===== config.mk =====
export PLATFORM = asap7
export DESIGN_NAME = risc_host_loader_flat
export DESIGN_NICKNAME = d
export VERILOG_FILES = /design/src/rtl/risc_host_loader_pkg.sv /design/src/rtl/risc_host_loader_if.sv /design/src/rtl/host_run_timer.sv /design/src/rtl/risc_host_loader.sv /design/src/flat_wrapper.sv
export SDC_FILE = /design/constraint.sdc
export NUM_CORES = 1
export LEC_CHECK = 0
export ABC_AREA = 0
export BUFFER_PORTS_ARGS = -buffer_cell BUFx4_ASAP7_75t_R
export CAP_MARGIN = 20
export CORE_AREA = 1.5 1.5 13.2 13.4
export CORNER = BC
export DETAILED_ROUTE_END_ITERATION = 16
export DIE_AREA = 0 0 14.7 14.9
export PLACE_DENSITY = 0.74
export SLEW_MARGIN = 40
export SYNTH_ARGS = -nofsm -noshare
export SYNTH_HDL_FRONTEND = slang
export SYNTH_SLANG_ARGS = --single-unit

===== constraint.sdc =====
# times in ps, capacitances in fF
create_clock -name Iclk -period 250 [get_ports Iclk]
set_input_delay 25 -clock Iclk [delete_from_list [all_inputs] [get_ports Iclk]]
set_output_delay 25 -clock Iclk [all_outputs]
set_load 0.5 [all_outputs]

===== src/rtl/risc_host_loader_pkg.sv =====
// ============================================================================
// risc_host_pkg : shared types and constants for the my_risc host loader
// Revision 1.0
// ============================================================================
`default_nettype none

package risc_host_pkg;

    localparam int DEF_ADDR_W = 7;
    localparam int DEF_DATA_W = 16;

    // Core-port write-bar encoding
    localparam logic WRB_WRITE = 1'b0;
    localparam logic WRB_READ  = 1'b1;

    typedef enum logic [2:0] {
        S_IDLE    = 3'd0,
        S_LOAD    = 3'd1,
        S_START   = 3'd2,
        S_RUN     = 3'd3,
        S_RD_ADDR = 3'd4,
        S_RD_WAIT = 3'd5,
        S_RD_OUT  = 3'd6,
        S_FINISH  = 3'd7
    } host_state_e;

endpackage

`default_nettype wire


===== src/rtl/risc_host_loader_if.sv =====
// ============================================================================
// risc_host_loader_if : load stream, readback stream and core access port
// Revision 1.0
// ============================================================================
`default_nettype none

interface risc_host_loader_if
    import risc_host_pkg::*;
#(
    parameter int ADDR_W = DEF_ADDR_W,
    parameter int DATA_W = DEF_DATA_W
) ();

    logic              Iwr_valid;
    logic              Owr_ready;
    logic [ADDR_W-1:0] Iwr_addr;
    logic [DATA_W-1:0] Iwr_data;
    logic              Iwr_last;

    logic              Ord_valid;
    logic              Ird_ready;
    logic [ADDR_W-1:0] Ord_addr;
    logic [DATA_W-1:0] Ord_data;

    logic              Ocpu_access;
    logic              Ocpu_wrb;
    logic [ADDR_W-1:0] Ocpu_addr;
    logic [DATA_W-1:0] Ocpu_data;
    logic              Ocpu_start;
    logic [DATA_W-1:0] Icpu_data;
    logic              Icpu_done;

    // master = the loader, slave = host/core environment
    modport master (
        input  Iwr_valid, Iwr_addr, Iwr_data, Iwr_last, Ird_ready, Icpu_data, Icpu_done,
        output Owr_ready, Ord_valid, Ord_addr, Ord_data,
        output Ocpu_access, Ocpu_wrb, Ocpu_addr, Ocpu_data, Ocpu_start
    );

    modport slave (
        output Iwr_valid, Iwr_addr, Iwr_data, Iwr_last, Ird_ready, Icpu_data, Icpu_done,
        input  Owr_ready, Ord_valid, Ord_addr, Ord_data,
        input  Ocpu_access, Ocpu_wrb, Ocpu_addr, Ocpu_data, Ocpu_start
    );

endinterface

`default_nettype wire


===== src/rtl/host_run_timer.sv =====
// ============================================================================
// host_run_timer : RUN-phase cycle counter with done-arming and expiry flags
// Revision 1.0
// ============================================================================
`default_nettype none

module host_run_timer #(
    parameter int TIMEOUT = 1023
) (
    input  wire logic clk,
    input  wire logic rst_n,
    input  wire logic clear_i,
    input  wire logic run_i,
    output logic      armed_o,
    output logic      expired_o
);

    localparam int CNT_W = $clog2(TIMEOUT + 1);

    logic [CNT_W-1:0] count_q;

    always_ff @(posedge clk or negedge rst_n) begin
        if (!rst_n) begin
            count_q <= '0;
        end else if (clear_i) begin
            count_q <= '0;
        end else if (run_i) begin
            count_q <= count_q + 1'b1;
        end
    end

    // Armed from the second RUN cycle so a done flag left over from a previous run is ignored
    assign armed_o   = (count_q != '0);
    assign expired_o = (count_q == CNT_W'(TIMEOUT - 1));

endmodule

`default_nettype wire


===== src/rtl/risc_host_loader.sv =====
// ============================================================================
// risc_host_loader : loads my_risc memory, runs the core, streams a result window
// Revision 1.0
// ============================================================================
`default_nettype none

module risc_host_loader
    import risc_host_pkg::*;
#(
    parameter int ADDR_W  = DEF_ADDR_W,
    parameter int DATA_W  = DEF_DATA_W,
    parameter int TIMEOUT = 1023
) (
    input  wire logic              Iclk,
    input  wire logic              Ireset_n,
    input  wire logic              Igo,
    input  wire logic [ADDR_W-1:0] Idump_base,
    input  wire logic [ADDR_W:0]   Idump_len,
    risc_host_loader_if.master     bus,
    output logic                   Obusy,
    output logic                   Odone,
    output logic                   Otimeout
);

    host_state_e       state_q;
    logic              busy_q, done_q, timeout_q;
    logic              wr_ready_q;
    logic              cpu_access_q, cpu_wrb_q, cpu_start_q;
    logic [ADDR_W-1:0] cpu_addr_q;
    logic [DATA_W-1:0] cpu_data_q;
    logic              rd_valid_q;
    logic [ADDR_W-1:0] rd_addr_q;
    logic [DATA_W-1:0] rd_data_q;
    logic [ADDR_W-1:0] ptr_q;
    logic [ADDR_W:0]   remain_q;
    logic              w_armed, w_expired;

    host_run_timer #(.TIMEOUT(TIMEOUT)) u_timer (
        .clk       (Iclk),
        .rst_n     (Ireset_n),
        .clear_i   (state_q == S_START),
        .run_i     (state_q == S_RUN),
        .armed_o   (w_armed),
        .expired_o (w_expired)
    );

    always_ff @(posedge Iclk or negedge Ireset_n) begin
        if (!Ireset_n) begin
            state_q      <= S_IDLE;
            busy_q       <= 1'b0;
            done_q       <= 1'b0;
            timeout_q    <= 1'b0;
            wr_ready_q   <= 1'b0;
            cpu_access_q <= 1'b0;
            cpu_wrb_q    <= WRB_READ;
            cpu_addr_q   <= '0;
            cpu_data_q   <= '0;
            cpu_start_q  <= 1'b0;
            rd_valid_q   <= 1'b0;
            rd_addr_q    <= '0;
            rd_data_q    <= '0;
            ptr_q        <= '0;
            remain_q     <= '0;
        end else begin
            cpu_start_q <= 1'b0;
            done_q      <= 1'b0;
            unique case (state_q)
                S_IDLE: begin
                    if (Igo) begin
                        state_q    <= S_LOAD;
                        busy_q     <= 1'b1;
                        wr_ready_q <= 1'b1;
                        timeout_q  <= 1'b0;
                        ptr_q      <= Idump_base;
                        remain_q   <= Idump_len;
                    end
                end
                S_LOAD: begin
                    if (wr_ready_q) begin
                        cpu_access_q <= bus.Iwr_valid;
                        if (bus.Iwr_valid) begin
                            cpu_wrb_q  <= WRB_WRITE;
                            cpu_addr_q <= bus.Iwr_addr;
                            cpu_data_q <= bus.Iwr_data;
                            wr_ready_q <= !bus.Iwr_last;
                        end else begin
                            cpu_wrb_q <= WRB_READ;
                        end
                    end else begin
                        // Ready low here means the final write is on the port this cycle
                        cpu_access_q <= 1'b0;
                        cpu_wrb_q    <= WRB_READ;
                        cpu_start_q  <= 1'b1;
                        state_q      <= S_START;
                    end
                end
                S_START: begin
                    state_q <= S_RUN;
                end
                S_RUN: begin
                    if (w_armed && bus.Icpu_done) begin
                        if (remain_q != '0) begin
                            state_q      <= S_RD_ADDR;
                            cpu_access_q <= 1'b1;
                            cpu_wrb_q    <= WRB_READ;
                            cpu_addr_q   <= ptr_q;
                        end else begin
                            state_q <= S_FINISH;
                            done_q  <= 1'b1;
                            busy_q  <= 1'b0;
                        end
                    end else if (w_expired) begin
                        state_q   <= S_FINISH;
                        done_q    <= 1'b1;
                        busy_q    <= 1'b0;
                        timeout_q <= 1'b1;
                    end
                end
                S_RD_ADDR: begin
                    cpu_access_q <= 1'b0;
                    state_q      <= S_RD_WAIT;
                end
                S_RD_WAIT: begin
                    rd_data_q  <= bus.Icpu_data;
                    rd_addr_q  <= ptr_q;
                    rd_valid_q <= 1'b1;
                    state_q    <= S_RD_OUT;
                end
                S_RD_OUT: begin
                    if (bus.Ird_ready) begin
                        rd_valid_q <= 1'b0;
                        ptr_q      <= ptr_q + 1'b1;
                        remain_q   <= remain_q - 1'b1;
                        if (remain_q == (ADDR_W+1)'(1)) begin
                            state_q <= S_FINISH;
                            done_q  <= 1'b1;
                            busy_q  <= 1'b0;
                        end else begin
                            state_q      <= S_RD_ADDR;
                            cpu_access_q <= 1'b1;
                            cpu_wrb_q    <= WRB_READ;
                            cpu_addr_q   <= ptr_q + 1'b1;
                        end
                    end
                end
                S_FINISH: begin
                    state_q <= S_IDLE;
                end
                default: begin
                    state_q <= S_IDLE;
                end
            endcase
        end
    end

    assign bus.Owr_ready   = wr_ready_q;
    assign bus.Ord_valid   = rd_valid_q;
    assign bus.Ord_addr    = rd_addr_q;
    assign bus.Ord_data    = rd_data_q;
    assign bus.Ocpu_access = cpu_access_q;
    assign bus.Ocpu_wrb    = cpu_wrb_q;
    assign bus.Ocpu_addr   = cpu_addr_q;
    assign bus.Ocpu_data   = cpu_data_q;
    assign bus.Ocpu_start  = cpu_start_q;
    assign Obusy           = busy_q;
    assign Odone           = done_q;
    assign Otimeout        = timeout_q;

endmodule

`default_nettype wire


===== src/flat_wrapper.sv =====
// flat-port wrapper written by rule: the top's interface ports become plain ports
module risc_host_loader_flat import risc_host_pkg::*;
#(
    parameter int ADDR_W  = DEF_ADDR_W,
    parameter int DATA_W  = DEF_DATA_W,
    parameter int TIMEOUT = 1023
)
  (Iclk, Ireset_n, Igo, Idump_base, Idump_len, Obusy, Odone, Otimeout, bus_Iwr_valid, bus_Iwr_addr, bus_Iwr_data, bus_Iwr_last, bus_Ird_ready, bus_Icpu_data, bus_Icpu_done, bus_Owr_ready, bus_Ord_valid, bus_Ord_addr, bus_Ord_data, bus_Ocpu_access, bus_Ocpu_wrb, bus_Ocpu_addr, bus_Ocpu_data, bus_Ocpu_start);
  risc_host_loader_if #(.ADDR_W(ADDR_W), .DATA_W(DATA_W)) bus_i ();
  input  wire logic Iclk;
  input  wire logic Ireset_n;
  input  wire logic Igo;
  input  wire logic [ADDR_W-1:0] Idump_base;
  input  wire logic [ADDR_W:0] Idump_len;
  output logic Obusy;
  output logic Odone;
  output logic Otimeout;
  input wire logic [$bits(bus_i.Iwr_valid)-1:0] bus_Iwr_valid;
  input wire logic [$bits(bus_i.Iwr_addr)-1:0] bus_Iwr_addr;
  input wire logic [$bits(bus_i.Iwr_data)-1:0] bus_Iwr_data;
  input wire logic [$bits(bus_i.Iwr_last)-1:0] bus_Iwr_last;
  input wire logic [$bits(bus_i.Ird_ready)-1:0] bus_Ird_ready;
  input wire logic [$bits(bus_i.Icpu_data)-1:0] bus_Icpu_data;
  input wire logic [$bits(bus_i.Icpu_done)-1:0] bus_Icpu_done;
  output wire logic [$bits(bus_i.Owr_ready)-1:0] bus_Owr_ready;
  output wire logic [$bits(bus_i.Ord_valid)-1:0] bus_Ord_valid;
  output wire logic [$bits(bus_i.Ord_addr)-1:0] bus_Ord_addr;
  output wire logic [$bits(bus_i.Ord_data)-1:0] bus_Ord_data;
  output wire logic [$bits(bus_i.Ocpu_access)-1:0] bus_Ocpu_access;
  output wire logic [$bits(bus_i.Ocpu_wrb)-1:0] bus_Ocpu_wrb;
  output wire logic [$bits(bus_i.Ocpu_addr)-1:0] bus_Ocpu_addr;
  output wire logic [$bits(bus_i.Ocpu_data)-1:0] bus_Ocpu_data;
  output wire logic [$bits(bus_i.Ocpu_start)-1:0] bus_Ocpu_start;
  assign bus_i.Iwr_valid = bus_Iwr_valid;
  assign bus_i.Iwr_addr = bus_Iwr_addr;
  assign bus_i.Iwr_data = bus_Iwr_data;
  assign bus_i.Iwr_last = bus_Iwr_last;
  assign bus_i.Ird_ready = bus_Ird_ready;
  assign bus_i.Icpu_data = bus_Icpu_data;
  assign bus_i.Icpu_done = bus_Icpu_done;
  assign bus_Owr_ready = bus_i.Owr_ready;
  assign bus_Ord_valid = bus_i.Ord_valid;
  assign bus_Ord_addr = bus_i.Ord_addr;
  assign bus_Ord_data = bus_i.Ord_data;
  assign bus_Ocpu_access = bus_i.Ocpu_access;
  assign bus_Ocpu_wrb = bus_i.Ocpu_wrb;
  assign bus_Ocpu_addr = bus_i.Ocpu_addr;
  assign bus_Ocpu_data = bus_i.Ocpu_data;
  assign bus_Ocpu_start = bus_i.Ocpu_start;
  risc_host_loader #(.ADDR_W(ADDR_W), .DATA_W(DATA_W), .TIMEOUT(TIMEOUT)) u_core (.Iclk(Iclk), .Ireset_n(Ireset_n), .Igo(Igo), .Idump_base(Idump_base), .Idump_len(Idump_len), .bus(bus_i), .Obusy(Obusy), .Odone(Odone), .Otimeout(Otimeout));
endmodule

After elaboration in Yosys (flattened, before gate mapping)

Index checks and enable logic that the tools add are counted.

Register bits after elaboration: 82
Latch bits: 0
RAM bits: 0
Bits in read-only memories: 0
Input port bits: 61
Output and inout port bits: 54
Word-level logic and storage cells: 120
Memories kept: 0

Add/subtract/negate cells: 3
Multipliers: 0
Divide/modulo/power cells: 0
Magnitude comparators: 0
Equality and inequality tests: 22
Shift operators: 0
Muxes and demuxes: 56
Bitwise operators: 0
Reduce and logical (&&, ||, !) cells: 23

Operator list:

| kind                    | count |
|---|---|
| $mux W7                 | 8 |
| $mux W1                 | 26 |
| $pmux W3 S8             | 1 |
| $pmux W7 S3             | 1 |
| $mux W10                | 2 |
| $mux W8                 | 2 |
| $pmux W8 S2             | 1 |
| $mux W3                 | 5 |
| $pmux W7 S2             | 1 |
| $eq A3 B3 Y1 const B    | 4 |
| $ne A2 B2 Y1 const B    | 6 |
| $add A10 B1 Y10 const B | 1 |
| $eq A10 B10 Y1 const B  | 1 |
| $ne A2 B1 Y1 const B    | 5 |
| $reduce_and A5 Y1       | 2 |
| $reduce_bool A10 Y1     | 1 |
| $reduce_bool A2 Y1      | 5 |
| $eq A8 B1 Y1 const B    | 1 |
| $pmux W1 S2             | 4 |
| $reduce_and A4 Y1       | 2 |
| $reduce_bool A8 Y1      | 1 |
| $sub A8 B1 Y8 const B   | 1 |
| $add A7 B1 Y7 const B   | 1 |
| $reduce_and A7 Y1       | 1 |
| 15 further kinds        | 21 |

Logic depth before layout (Yosys ltp)

Gate-level depths: netlist (run 1).

Depth in word-level cells: 4
Depth in mapped cells: 8
Mapped depth without buffers: 5

Modules after synthesis

Synthesis (run 1) repeated with hierarchy kept, for this count alone.

Cells, all modules: 485
Area, all modules: 67.607 um^2

By module, submodules not included:

| module           | times used | cells each | area an instance (um^2) | seq. area each (um^2) |
|---|---|---|---|---|
| risc_host_loader | 1          | 417        | 57.722                  | 27.294 |
| host_run_timer   | 1          | 68         | 9.885                   | 3.791 |

Worst setup path before layout (run 1)

OpenSTA, ideal clock, no wires.

Path kind: register -> register
From: register u_core.state_q[2]
To: register u_core.ptr_q[6]
Setup time: 14.7 ps
Arrival: 188.0 ps
Data required time: 235.3 ps
Setup slack: 47.3 ps
Stages on the path, launching flop included: 7
Buffers on the path: 2
Clock period less this slack: 202.7 ps
Cell sequence: DFFASRHQNx1 > INVx1 > AND3x1 > BUFx3 > BUFx3 > OA21x2 > OA21x2

Word-level cells in the longest chain between the ends: 3
Elaborated cells on any way between the ends: 7
Those cells by class: 3 x eq/ne; 1 x mux; 3 x reduce/logical

RTL lines:

| item                                                         | line                    | RTL |
|---|---|---|
| start, declared                                              | risc_host_loader.sv:25  | `host_state_e state_q;` |
| start signal, assigned                                       | risc_host_loader.sv:49  | `state_q <= S_IDLE;` |
| start signal, assigned                                       | risc_host_loader.sv:70  | `state_q <= S_LOAD;` |
| start signal, assigned                                       | risc_host_loader.sv:94  | `state_q <= S_START;` |
| $eq A3 B3 Y1 or $logic_not A3 Y1 (tied branches)             | risc_host_loader.sv:67  | `unique case (state_q)` |
| $ne A2 B2 Y1 (no line) or $reduce_bool A2 Y1 (tied branches) | --                      |  |
| $reduce_and A3 Y1 (no line)                                  | --                      |  |
| end signal, assigned                                         | risc_host_loader.sv:74  | `ptr_q <= Idump_base;` |
| end signal, assigned                                         | risc_host_loader.sv:132 | `ptr_q <= ptr_q + 1'b1;` |
| end, declared                                                | risc_host_loader.sv:34  | `logic [ADDR_W-1:0] ptr_q;` |

Parallel ways exist; a longest one is shown, timed or not.
A chain may end at the register's enable or synchronous reset.

Worst setup path after layout (run 1)

From: register u_core.state_q[1]
To: register u_core.remain_q[0]

Word-level cells in the longest chain between the ends: 3
Elaborated cells on any way between the ends: 7
Those cells by class: 3 x eq/ne; 1 x mux; 3 x reduce/logical

RTL lines:

| item                                                         | line                    | RTL |
|---|---|---|
| $eq A3 B3 Y1 or $logic_not A3 Y1 (tied branches)             | risc_host_loader.sv:67  |  |
| $ne A2 B2 Y1 (no line) or $reduce_bool A2 Y1 (tied branches) | --                      |  |
| $reduce_and A3 Y1 (no line)                                  | --                      |  |
| end signal, assigned                                         | risc_host_loader.sv:75  | `remain_q <= Idump_len;` |
| end signal, assigned                                         | risc_host_loader.sv:133 | `remain_q <= remain_q - 1'b1;` |
| end, declared                                                | risc_host_loader.sv:35  | `logic [ADDR_W:0] remain_q;` |

Parallel ways exist; a longest one is shown, timed or not.

==> metrics.txt, run 1 <==
status=finished, final reports clean; leak pwr=between 40 and 50 nW; Layout Cells excl Fill=a little under 800; Least-Margin Pin Slew=137 ps; Post-Syn Area=66.9 um^2; Power Dens Cells=33100 mW/mm^2; setup_tns=0 ps; Seq pwr share=33.7%; Ys Warns=1; most frequent cells in the layout=BUFx4, DFFASRHQNx1, TIEHIx1; placed standard-cell area=83.3 um^2; RD Place Congestion=0.558; Sw Share=between 30% and 40%; area of the multi-input gates=29.6 um^2; max-cap viol count=0; Slew Viols, Final=0; # H-tree levels=3; ratio of cells with drive above 1 in the final layout=between 30% and 40%; CTS sink count=82; M3 wire len=674 um; Final Skew=3.33 ps; drt pass-1 iters=4; die height=14.9 um; # fillers=732; Initial Utilization=49.4%; post-CTS setup buffer count=0; NetSw=1.06 mW; most common cell after layout, fill and taps aside=BUFx4; CORE AREA=135 um^2; TritonCTS Buffers=9; clock tree buffer depth=2; largest net degree at the start of global routing=63; wire per inst=1.90 um; Slew HR=approximately 57%; Die Area=219 um^2; post-synthesis cell type count=42; final setup fails=0; dominant synthesized flop cell=DFFASRHQNx1; DP HPWL=approximately 1100 um; Logic pwr share=a little under three fifths; Crit. End Element=register; sequential cell area fraction in the yosys report=46.5%; grt ovf=0; Worst setup SP type=register; worst-path maximum fanout=18; DR vias=5192; RSZ-0062 raised after global routing=false; Finished Cell Area=86.6 um^2; critical path arrival=roughly 250 ps; clock slew at reported path FFs=19 ps; part of the power in the clock network=11.3%; Clock Latency Late Sink=slightly below 50 ps; synthesis-to-finish area growth=29.5%; wirelength, routed=1490 um; Ant. Diodes=0; internal cell power=1.81 mW; HP Class=primary input to asynchronous set/reset pin; row count=43; syn_area_per_cell=0.141 um^2; CTS tree=built; number of remaining DRC errors=0; die width=14.7 um; Post-Synthesis Cells=476; Total GRT Usage=8.41%; first-pass GRT wire length=approximately 2400 um; FF+latch area=31.1 um^2; Vias/cell=6.62; Net count, final=754; Max Used Layer=M5; io pins=about 120; Routed Antenna Nets=0; Final period util=87.6%; VDD IR-drop max=10.8 mV; M4 WL=166 um; maximum clock rate=4570 MHz; endpoints failing hold=0; Seq cells post-synth=82; kind of critical path=register to register; placed insts=746; WL M2=577 um; crit path time final=219 ps; share of flip-flops with an asynchronous set or reset=100%; vias in the first global route=just under 5000; 1st-iter DRT viols=just over 200; Req. time, crit path=284 ps; CTS root buf=BUFx4; I/O Buffers=around 110; Overall Power=2.87 mW
==> per-stage QoR <==
| step | util, % | worst slack [ps] | hold slack, ps |
|---|---|---|---|
| finish | 64.0 | 31.1 | 1.05 |
| global route | 64.0 | 25.8 | 0.315 |
| CTS | 64.0 | 33.3 | 1.49 |
| detailed placement | 61.5 | 36.5 | 39.8 |
| global placement | 61.5 | 39.4 | 39.2 |
| floorplan | - | 47.3 | -0.792 |
==> sequential cells by signal (all words and copies together), names as in the netlist <==
register,count
u_core.Obusy,1
u_core.Odone,1
u_core.Otimeout,1
u_core.bus.Ocpu_access,1
u_core.bus.Ocpu_addr,7
u_core.bus.Ocpu_data,16
u_core.bus.Ocpu_start,1
u_core.bus.Ocpu_wrb,1
u_core.bus.Ord_addr,7
u_core.bus.Ord_data,16
u_core.bus.Ord_valid,1
u_core.bus.Owr_ready,1
u_core.ptr_q,7
u_core.remain_q,8
u_core.state_q,3
u_core.u_timer.count_q,10
==> worst max-delay path, stage by stage, from the launching register on <==
cell and delay [ps]:
DFFASRHQNx1 50, BUFx3 28, AND4x1 36, INVx2 17, NAND2x2 35, AND3x1 23, OR3x1 12
==> routing by layer <==
metal / GRT usage, % / vias up
M4: 2.14 / 67
M1: - / 1957
M5: 3.62 / 0
M6: 0 / 0
M2: 20.4 / 2785
M3: 15.3 / 383
M7: 0 / -
==> cell families after synthesis <==
| kind of cell | share of synthesized area [%] |
|---|---|
| AOI/OAI and AO/OA | 25.2 |
| other | 0.0654 |
| xor gates and xnor gates | 0.262 |
| and+or+nand+nor | 18.9 |
| DFF | 46.5 |
| buffers and inverters | 9.13 |
==> path summary, 6_finish.rpt <==
check | slack [ps] | to | cells past startpoint | from
max in group asynchronous | 163 | u_core.bus.Ocpu_data[9]$_DFFE_PN0P_ | 3 | Ireset_n
min reg2reg | 40 | u_core.bus.Ocpu_access$_DFFE_PN0P_ | 1 | u_core.bus.Ocpu_access$_DFFE_PN0P_
min in group Iclk | 4 | u_core.bus.Owr_ready$_DFFE_PN0P_ | 3 | Igo
max reg2reg | 31 | u_core.remain_q[0]$_DFFE_PN0P_ | 6 | u_core.state_q[1]$_DFFE_PN0P_
max | 31 | u_core.remain_q[0]$_DFFE_PN0P_ | 6 | u_core.state_q[1]$_DFFE_PN0P_
min | 1 | u_core.bus.Ord_data[11]$_DFFE_PN0P_ | 2 | Ireset_n
==> synthesized netlist by cell type, drive strengths merged (6+ instances only) <==
cell type	instances	area share, %
OA21	33	5.0
AOI22	7	1.5
AND4	10	1.6
AND2	29	3.8
AO21	64	8.4
AND3	18	2.4
NOR2	24	3.1
AO221	6	1.3
BUF	27	4.2
AOI21	7	1.2
INV	74	4.9
OR4	6	0.96
DFFASRHQN	82	46
OAI21	14	2.4
OR3	19	2.6
NAND2	24	3.2
==> what timing repair did <==
item	in CTS	in global routing
hold buffers	22	0
gates resized for setup	0	0
hold endpoints to repair	34	0
==> power groups by stage <==
stage	Combinational [mW]	Clock, mW	Sequential, mW
6_report	1.58	0.324	0.966
5_1_grt	1.66	0.344	0.980
4_1_cts	1.58	0.329	0.966
3_5_place_dp	1.57	0	0.981
3_3_place_gp	1.56	0	0.977
2_1_floorplan	1.18	0	0.961
==> final cells by class <==
class	count	share of cell area, %
inverter	74	3.82
clock buffer	13	1.70
sequential	82	35.9
multi-input combinational	292	34.2
tie	82	4.14
tap	86	2.90
timing repair buffer	152	17.0
clock inverter	3	0.303
Note: power is estimated with default switching activity, not from simulation.
==> run 2: changes to the inputs <==
--- a/config.mk
+++ b/config.mk
@@ -8,11 +8,10 @@
 export ABC_AREA = 0
 export BUFFER_PORTS_ARGS = -buffer_cell BUFx4_ASAP7_75t_R
 export CAP_MARGIN = 20
-export CORE_AREA = 1.5 1.5 13.2 13.4
+export CORE_AREA = 1.5 1.5 14.6 14.8
 export CORNER = BC
 export DETAILED_ROUTE_END_ITERATION = 16
-export DIE_AREA = 0 0 14.7 14.9
-export PLACE_DENSITY = 0.74
+export DIE_AREA = 0 0 16.1 16.3
 export SLEW_MARGIN = 40
 export SYNTH_ARGS = -nofsm -noshare
 export SYNTH_HDL_FRONTEND = slang
==> run 2 against run 1 <==
Clock-buffer cell count decreased by 2; worst hold slack improved by 2.0 ps; power decreased by 0.16%; highest routed layer unchanged.
==> metrics.txt, run 2 (synthesized netlist as in run 1, its figures left out) <==
Crit. End Element=register; Ant. Diodes=0 (unchanged); DP HPWL=1160 um (+3.3%); FF+latch area=31.1 um^2 (unchanged); clock tree buffer depth=2 (unchanged); CTS tree=built; # fillers=904 (+23%); Setup WS post-layout=31.7 ps (+0.617 ps); CTS root buf=BUFx4; worst reg2reg setup slack=32 ps (about the same); VDD IR-drop max=6.03 mV (-44%); area of the multi-input gates=29.6 um^2 (unchanged); vias in the first global route=4613 (-4.1%); RSZ-0062 raised after global routing=false; WL M2=651 um (+13%); Clock Latency Late Sink=49 ps (about the same); Sw Share=37.6% (+0.56 points); synthesis-to-finish area growth=30.0%; drt pass-1 iters=4 (unchanged); grt ovf=0 (unchanged); clock slew at reported path FFs=21 ps (+2 ps); DR vias=5081 (-2.1%); CP max-delay cell=DFFASRHQNx1; Crit path max-delay family=simple AND/OR/NAND/NOR gates; ratio of cells with drive above 1 in the final layout=37.0% (+0.18 points); Net count, final=756 (+0.27%); I/O Buffers=114 (unchanged); largest net degree at the start of global routing=63 (unchanged); Slew Viols, Final=0 (unchanged); # H-tree levels=3 (unchanged); 1st-iter DRT viols=167 (-18%); Slew HR=53.7% (-3.4 points); CTS sink count=82 (unchanged); pre-CTS WS=38.1 ps (+1.57 ps); most common cell after layout, fill and taps aside=BUFx4; worst path buffer plus inverter count=1 (-1); Least-Margin Pin Slew=148 ps (+10.9 ps); Initial Utilization=39.5% (-9.9 points); placed standard-cell area=83.5 um^2 (+0.28%); max-cap viol count=0 (unchanged); TritonCTS Buffers=9 (unchanged); wire per inst=1.94 um (+2.1%); setup_tns=0 ps (unchanged); Routed Antenna Nets=0 (unchanged); Vias/cell=6.38 (-3.6%); Logic pwr share=55.2% (+0.2 points); worst-path cell chain=BUFx3, OR3x4, OA211x2, OR4x1, OAI21x1; Req. time, crit path=286 ps (about the same); endpoints failing hold=0 (unchanged); max incr delay on CP=57 ps (+8 ps); final setup fails=0 (unchanged); CTS resizes=0 (unchanged); most frequent cells in the layout=BUFx4, DFFASRHQNx1, TIEHIx1; Seq pwr share=33.7% (about the same); maximum clock rate=4580 MHz (+0.28%); Final Skew=3.52 ps (+0.193 ps); Final period util=87.3% (-0.25 points); Die Area=262 um^2 (+20%); M3 wire len=695 um (+3.1%); number of remaining DRC errors=0 (unchanged); internal cell power=1.79 mW (-1.1%); Worst setup SP type=register; critical path arrival=254 ps (about the same); kind of critical path=register to register; Finished Cell Area=86.9 um^2 (+0.37%); RD Place Congestion=0.553 (-0.91%); part of the power in the clock network=11.1% (-0.2 points); CORE AREA=169 um^2 (+25%); first-pass GRT wire length=2450 um (+1.8%); status=finished, final reports clean; die width=16.1 um (+9.5%); Total GRT Usage=7.17% (-1.2 points); HP Class=primary input to register; crit path time final=218 ps (-0.617 ps); leak pwr=43.2 nW (-0.11%); row count=48 (+12%); die height=16.3 um (+9.4%); io pins=115 (unchanged); wirelength, routed=1550 um (+3.7%); M4 WL=130 um (-22%); Power Dens Cells=32900 mW/mm^2 (-0.53%); NetSw=1.08 mW (+1.4%); worst-path maximum fanout=16 (-2)
==> run 2: cell types whose count changed in the layout (fill, tap and decap cells not counted) <==
cell    before  now
BUFx3       14   15
INVx4        1    2
INVx5        1    2
BUFx2       24   25
BUFx8        1    0
BUFx6f       2    1
==> run 2: power groups by stage <==
stage               clock network (mW)  logic, mW  registers (mW)
global placement                     0       1.57           0.978
global route                     0.339       1.66           0.978
CTS                              0.325       1.59           0.965
floorplan                            0       1.18           0.961
finish                           0.318       1.58           0.964
detailed placement                   0       1.58           0.981
==> run 2: through the flow <==
step / power (mW) / hold slack (ps) / instances / utilization (%)
2_1_floorplan: 2.14 / -0.792 / 557 / -
3_3_place_gp: 2.55 / 39.5 / 756 / 49.3
3_5_place_dp: 2.56 / 39.9 / 756 / 49.3
4_1_cts: 2.88 / 1.83 / 794 / 51.2
5_1_grt: 2.98 / 0.222 / 796 / 51.3
6_report: 2.86 / 3.09 / 796 / 51.3
==> run 2: tightest hold or removal path, delay by kind of cell <==
| kind | cells | cell delay, ps |
|---|---|---|
| AOI/OAI and AO/OA | 1 | 12 |
| buffers and inverters | 1 | 15 |
| and+or+nand+nor | 1 | 14 |
==> run 2: final timing paths <==
check,end,cells past startpoint,start
min in group asynchronous,u_core.bus.Ord_data[8]$_DFFE_PN0P_,3,Ireset_n
worst max-delay path,u_core.bus.Ocpu_addr[0]$_DFFE_PN0P_,5,u_core.state_q[1]$_DFFE_PN0P_
worst min-delay path,u_core.bus.Ord_data[2]$_DFFE_PN0P_,3,bus_Icpu_data[2]
worst max register to register,u_core.bus.Ocpu_addr[0]$_DFFE_PN0P_,5,u_core.state_q[1]$_DFFE_PN0P_
worst min register to register,u_core.bus.Ocpu_access$_DFFE_PN0P_,1,u_core.bus.Ocpu_access$_DFFE_PN0P_
max in group asynchronous,u_core.bus.Ocpu_data[2]$_DFFE_PN0P_,4,Ireset_n
==> run 2: cell type report <==
cell class,instances,area share [%]
tie,82,4.13
multi-input combinational,292,34.1
inverter,74,3.81
tap,96,3.22
clock buffer,11,1.41
timing repair buffer,154,17.1
sequential,82,35.8
clock inverter,5,0.520
==> run 2: per-layer routing <==
layer  vias to the layer above  GRT usage (%)  part of all wire, %
M7                           -              0                    0
M6                           0              0                    0
M5                           0           2.50                  4.5
M4                          62           2.13                  8.4
M3                         288           12.9                   45
M2                        2771           17.7                   42
M1                        1960              -                    -
==> run 2: what timing repair did <==
item,CTS,global route
setup buffers,0,0
hold buffers,22,2
endpoints found under the hold margin,34,2
